$ cat src/rtl/rsa_encrypt.sv
// rsa_encrypt: c = m^e mod n, right-to-left square-and-multiply on bit-serial interleaved multipliers.
// Optional RSA_ENCRYPT_EARLY_EXIT_EN: stop once the remaining exponent bits are all zero (leaks length of e).
module rsa_encrypt #(
  parameter int WIDTH = 32
) (
  input  logic             clk,
  input  logic             rst_n,
  input  logic             start,
  input  logic [WIDTH-1:0] m,
  input  logic [WIDTH-1:0] e,
  input  logic [WIDTH-1:0] n,
  output logic [WIDTH-1:0] c,
  output logic             busy,
  output logic             done,
  output logic             err
);

  localparam int KW = (WIDTH > 1) ? $clog2(WIDTH) : 1;

  typedef enum logic [1:0] {IDLE, CHECK, EXP, FIN} state_t;

  state_t           r_state, w_next;
  logic [WIDTH-1:0] r_m, r_e, r_n, r_result, r_base;
  logic [WIDTH-1:0] r_acc_r, r_acc_b;
  logic [KW-1:0]    r_k, r_j;
  logic [WIDTH-1:0] w_acc_r, w_acc_b, w_result_upd;
  logic             w_bad, w_last_iter, w_e_zero;

  // Accumulators are always < n, so only the step itself needs the extra carry bit.
  function automatic logic [WIDTH-1:0] mm_step(input logic [WIDTH-1:0] acc,
                                               input logic             bit_a,
                                               input logic [WIDTH-1:0] b,
                                               input logic [WIDTH-1:0] mod);
    logic [WIDTH:0] t, nn;
    nn = {1'b0, mod};
    t  = {acc, 1'b0};
    if (t >= nn) t = t - nn;
    if (bit_a) begin
      t = t + {1'b0, b};
      if (t >= nn) t = t - nn;
    end
    return t[WIDTH-1:0];
  endfunction

  assign w_acc_r      = mm_step(r_acc_r, r_result[r_j], r_base, r_n);
  assign w_acc_b      = mm_step(r_acc_b, r_base[r_j], r_base, r_n);
  assign w_result_upd = r_e[r_k] ? w_acc_r : r_result;
  assign w_bad        = (r_n == '0) || (r_m >= r_n);
  assign w_e_zero     = (r_e == '0);

`ifdef RSA_ENCRYPT_EARLY_EXIT_EN
  assign w_last_iter = (r_k == KW'(WIDTH - 1)) || (((r_e >> r_k) >> 1) == '0);
`else
  assign w_last_iter = (r_k == KW'(WIDTH - 1));
`endif

  assign busy = (r_state == CHECK) || (r_state == EXP);
  assign done = (r_state == FIN);

  always_ff @(posedge clk or negedge rst_n) begin
    if (!rst_n) r_state <= IDLE;
    else        r_state <= w_next;
  end

  always_comb begin
    w_next = r_state;
    case (r_state)
      IDLE:  if (start) w_next = CHECK;
      CHECK: begin
        if (w_bad) w_next = FIN;
`ifdef RSA_ENCRYPT_EARLY_EXIT_EN
        else if (w_e_zero) w_next = FIN;
`endif
        else w_next = EXP;
      end
      EXP:   if (r_j == '0 && w_last_iter) w_next = FIN;
      FIN:   w_next = IDLE;
      default: w_next = IDLE;
    endcase
  end

  always_ff @(posedge clk or negedge rst_n) begin
    if (!rst_n) begin
      r_m      <= '0;
      r_e      <= '0;
      r_n      <= '0;
      r_result <= '0;
      r_base   <= '0;
      r_acc_r  <= '0;
      r_acc_b  <= '0;
      r_k      <= '0;
      r_j      <= '0;
      c        <= '0;
      err      <= 1'b0;
    end else begin
      case (r_state)
        IDLE: if (start) begin
          r_m <= m;
          r_e <= e;
          r_n <= n;
          err <= 1'b0;
          c   <= '0;
        end
        CHECK: begin
          if (w_bad) begin
            err <= 1'b1;
            c   <= '0;
          end else begin
            r_result <= (r_n == WIDTH'(1)) ? '0 : WIDTH'(1);
            r_base   <= r_m;
            r_k      <= '0;
            r_j      <= KW'(WIDTH - 1);
            r_acc_r  <= '0;
            r_acc_b  <= '0;
`ifdef RSA_ENCRYPT_EARLY_EXIT_EN
            if (w_e_zero) c <= (r_n == WIDTH'(1)) ? '0 : WIDTH'(1);
`endif
          end
        end
        EXP: begin
          if (r_j == '0) begin
            r_base   <= w_acc_b;
            r_result <= w_result_upd;
            r_k      <= r_k + KW'(1);
            r_j      <= KW'(WIDTH - 1);
            r_acc_r  <= '0;
            r_acc_b  <= '0;
            if (w_last_iter) c <= w_result_upd;
          end else begin
            r_acc_r <= w_acc_r;
            r_acc_b <= w_acc_b;
            r_j     <= r_j - KW'(1);
          end
        end
        default: ;
      endcase
    end
  end

endmodule

$ cat config.mk
export PLATFORM = ihp-sg13g2
export DESIGN_NAME = rsa_encrypt
export DESIGN_NICKNAME = d
export VERILOG_FILES = /design/src/rtl/rsa_encrypt.sv
export SDC_FILE = /design/constraint.sdc
export NUM_CORES = 1
export LEC_CHECK = 0
export BUFFER_PORTS_ARGS = -buffer_cell sg13g2_buf_2
export CORE_ASPECT_RATIO = 0.6
export CORE_MARGIN = 30
export CORE_UTILIZATION = 26
export CTS_BUF_LIST = sg13g2_buf_16
export CTS_CLUSTER_DIAMETER = 80
export DETAILED_ROUTE_END_ITERATION = 16
export SLEW_MARGIN = 30
export SYNTH_ARGS = -nofsm -noshare
export SYNTH_HDL_FRONTEND = slang
export SYNTH_SLANG_ARGS = --single-unit
$ cat constraint.sdc
create_clock -name clk -period 10.25 [get_ports clk]
set_input_delay 1.025 -clock clk [delete_from_list [all_inputs] [get_ports clk]]
set_output_delay 1.025 -clock clk [all_outputs]
set_load 0.02 [all_outputs]
==> metrics.txt <==
Final nets 4265; critical path arrival 10.39 ns; final worst slack -0.002321 ns; routed wire length 173.8 mm; CTS Hold Bufs 0; critical path type flip-flop to flip-flop; drt initial violations 2172; Multi-input gate area 33480 µm²; DIE WIDTH 643.5 µm; Worst Path Buf+Inv 1; die span in y 410.1 µm; cell with the most instances after synthesis o21ai_1; sequential share of the synthesized area 24.81%; Root Driver buf_16; Slew Limit Fails 0; later-pin clock latency in the skew report 0.30 ns; IO Pins 134; Mapped Avg Cell Area 12.60 µm²; cell row count 92; gr ovfl total 0; vias in the first global route 30604; Residual DRC 0; Final Non-Filler Cells 4172; CTS HTree Levels 3; Post-synth top flop dfrbpq_1; Final Setup Violations 1; RSZ-0062 raised after global routing no; Max stage delay on crit path 0.61 ns; Worst path most repeated cell a221oi_1; detailed placement HPWL 144.7 mm; max-cap violations 0; Max FO, Critical Path 8; outcome finished with violations; TAP cells 0; synth warn 1; Final min period 10.25 ns; routability cong. 0.5883; vias per cell 7.379; max-fanout violation count 0; fmax 97.54 MHz; Largest delay share family, worst path compound AO/OA/AOI/OAI gates; Seq cells post-synth 269; initial antenna violation count 0; clock-pin slew on the worst setup and hold paths 0.03 ns; Total GRT Usage 8.174%; area of the core 202800 µm²; Synth Cell Area 53120 µm²; WL/cell 41.65 µm; cell count after synthesis 4216; first-pass GRT wire length 243.0 mm; synth cell count leaders o21ai_1, nand2_1, buf_1, nor2_1, dfrbpq_1; FILL cells 14025; sequential cell area 13180 µm²; R2R cell count 34; CTS tree built; Synth top area share 24.81%; Final Hold Vio Count 0; Synth area leaders dfrbpq_1, o21ai_1, xnor2_1; dpl cells 4121; Pre-Repair DR Iteration Count 5; detailed-route via count 30787; worst slew pin tran 0.7546 ns; Critical Path RT 10.39 ns; clk_skew 0.01899 ns; share of cells above drive strength 1 5.753%; violated checks negative setup slack; ANT cells 0; hold path depth 2; final worst path period share 100.0%; CTS buffer count 43; stages on the worst setup path 34; Yosys cell types 40; Relative slew margins 69.91%; Hold Path Class flip-flop to flip-flop; Net Count, Synth 4315; crit path capture type flip-flop; area grow syn2layout 0.6354%; clock sink count 269; Routed Antenna Nets 0; Initial Util 26.19%; Max clock buf depth 3; Yosys top cell by area dfrbpq_1; Worst path slowest cell nor4_1; largest net degree at the start of global routing 9; die area 263900 µm²; Port Buf Inserts 133; crit start category flip-flop
-- cells by family after synthesis --
kind of cell | synth area share [%]
simple gates | 29.76
buf+inv | 12.16
xor+xnor | 8.608
compound gates | 19.65
flops | 24.81
mux | 5.011
-- worst reg2reg max path: cells and delay by family, from the launching register on --
family                    cells  stage delay, ns
AOI/OAI and AO/OA            16            4.49
xor gates and xnor gates      2            0.63
buffers and inverters         1            0.25
DFF                           1            0.27
muxes                         1            0.19
and+or+nand+nor              14            4.28
-- path summary, 6_finish.rpt --
| path | to | slack (ns) | from |
|---|---|---|---|
| max | r_result[0]$_DFFE_PN0P_ | -0.002 | r_n[8]$_DFFE_PN0P_ |
| max in group asynchronous | r_base[18]$_DFFE_PN0P_ | 7.54 | rst_n |
| min reg2reg | c[12]$_DFFE_PN0P_ | 0.29 | c[12]$_DFFE_PN0P_ |
| min in group asynchronous | r_e[28]$_DFFE_PN0P_ | 0.98 | rst_n |
| min | c[12]$_DFFE_PN0P_ | 0.29 | c[12]$_DFFE_PN0P_ |
| max reg2reg | r_result[0]$_DFFE_PN0P_ | -0.002 | r_n[8]$_DFFE_PN0P_ |
-- placed cells by master, fill, tap and decap left out, types with 139 or more instances in the layout --
cell,netlist,layout
o21ai_1,474,474
buf_2,140,139
buf_1,303,330
dfrbpq_1,269,269
nor3_1,140,140
nor2_1,291,291
a21oi_1,265,265
nand3_1,198,198
inv_1,154,155
nand2_1,459,459
xnor2_1,253,253
-- per-stage QoR --
| step | setup WS [ns] | TNS, ns | cell area (µm²) | hold WS (ns) | util, % |
|---|---|---|---|---|---|
| after detailed placement | 0.5734 | 0 | 51220 | 0.2784 | 25.26 |
| after floorplan | 4.479 | 0 | 53120 | 0.2694 | - |
| final | -0.002321 | -0.002321 | 53460 | 0.2897 | 26.36 |
| after CTS | 0.5149 | 0 | 53460 | 0.2897 | 26.36 |
| after global routing | 0.004067 | 0 | 53460 | 0.2970 | 26.36 |
| after global placement | 0.8367 | 0 | 51220 | 0.2736 | 25.26 |
-- layer usage --
metal   vias up  wire length (µm)  global-route usage [%]
Metal1    14562                 -                       -
Metal2    14579             63850                   14.19
Metal3     1448             94620                   16.58
Metal4      198              8043                  0.3840
Metal5        -              7262                   1.096
-- layout make-up --
| class | count | share of cell area [%] |
|---|---|---|
| multi-input cells | 3220 | 62.64 |
| flip-flops and latches | 269 | 24.65 |
| repair buffers | 469 | 6.839 |
| clock buffers | 49 | 4.158 |
| inverters | 163 | 1.690 |
| clock inverters | 2 | 0.02376 |
-- flip-flops by register name, summed over array words and instances (netlist names) --
signal    flops
c            32
r_acc_b      32
r_acc_r      32
r_base       32
r_e          32
r_m          32
r_n          32
r_result     32
r_j           5
r_k           5
r_state       2
err           1
-- timing repair --
| action | in CTS | in global routing |
|---|---|---|
| setup endpoints to repair | 0 | 3 |
| gates resized for setup | 0 | 0 |
| setup buffers | 0 | 0 |
Power is not shown: default switching activity piles up to over one toggle a cycle in this logic, so the estimate is an artifact.
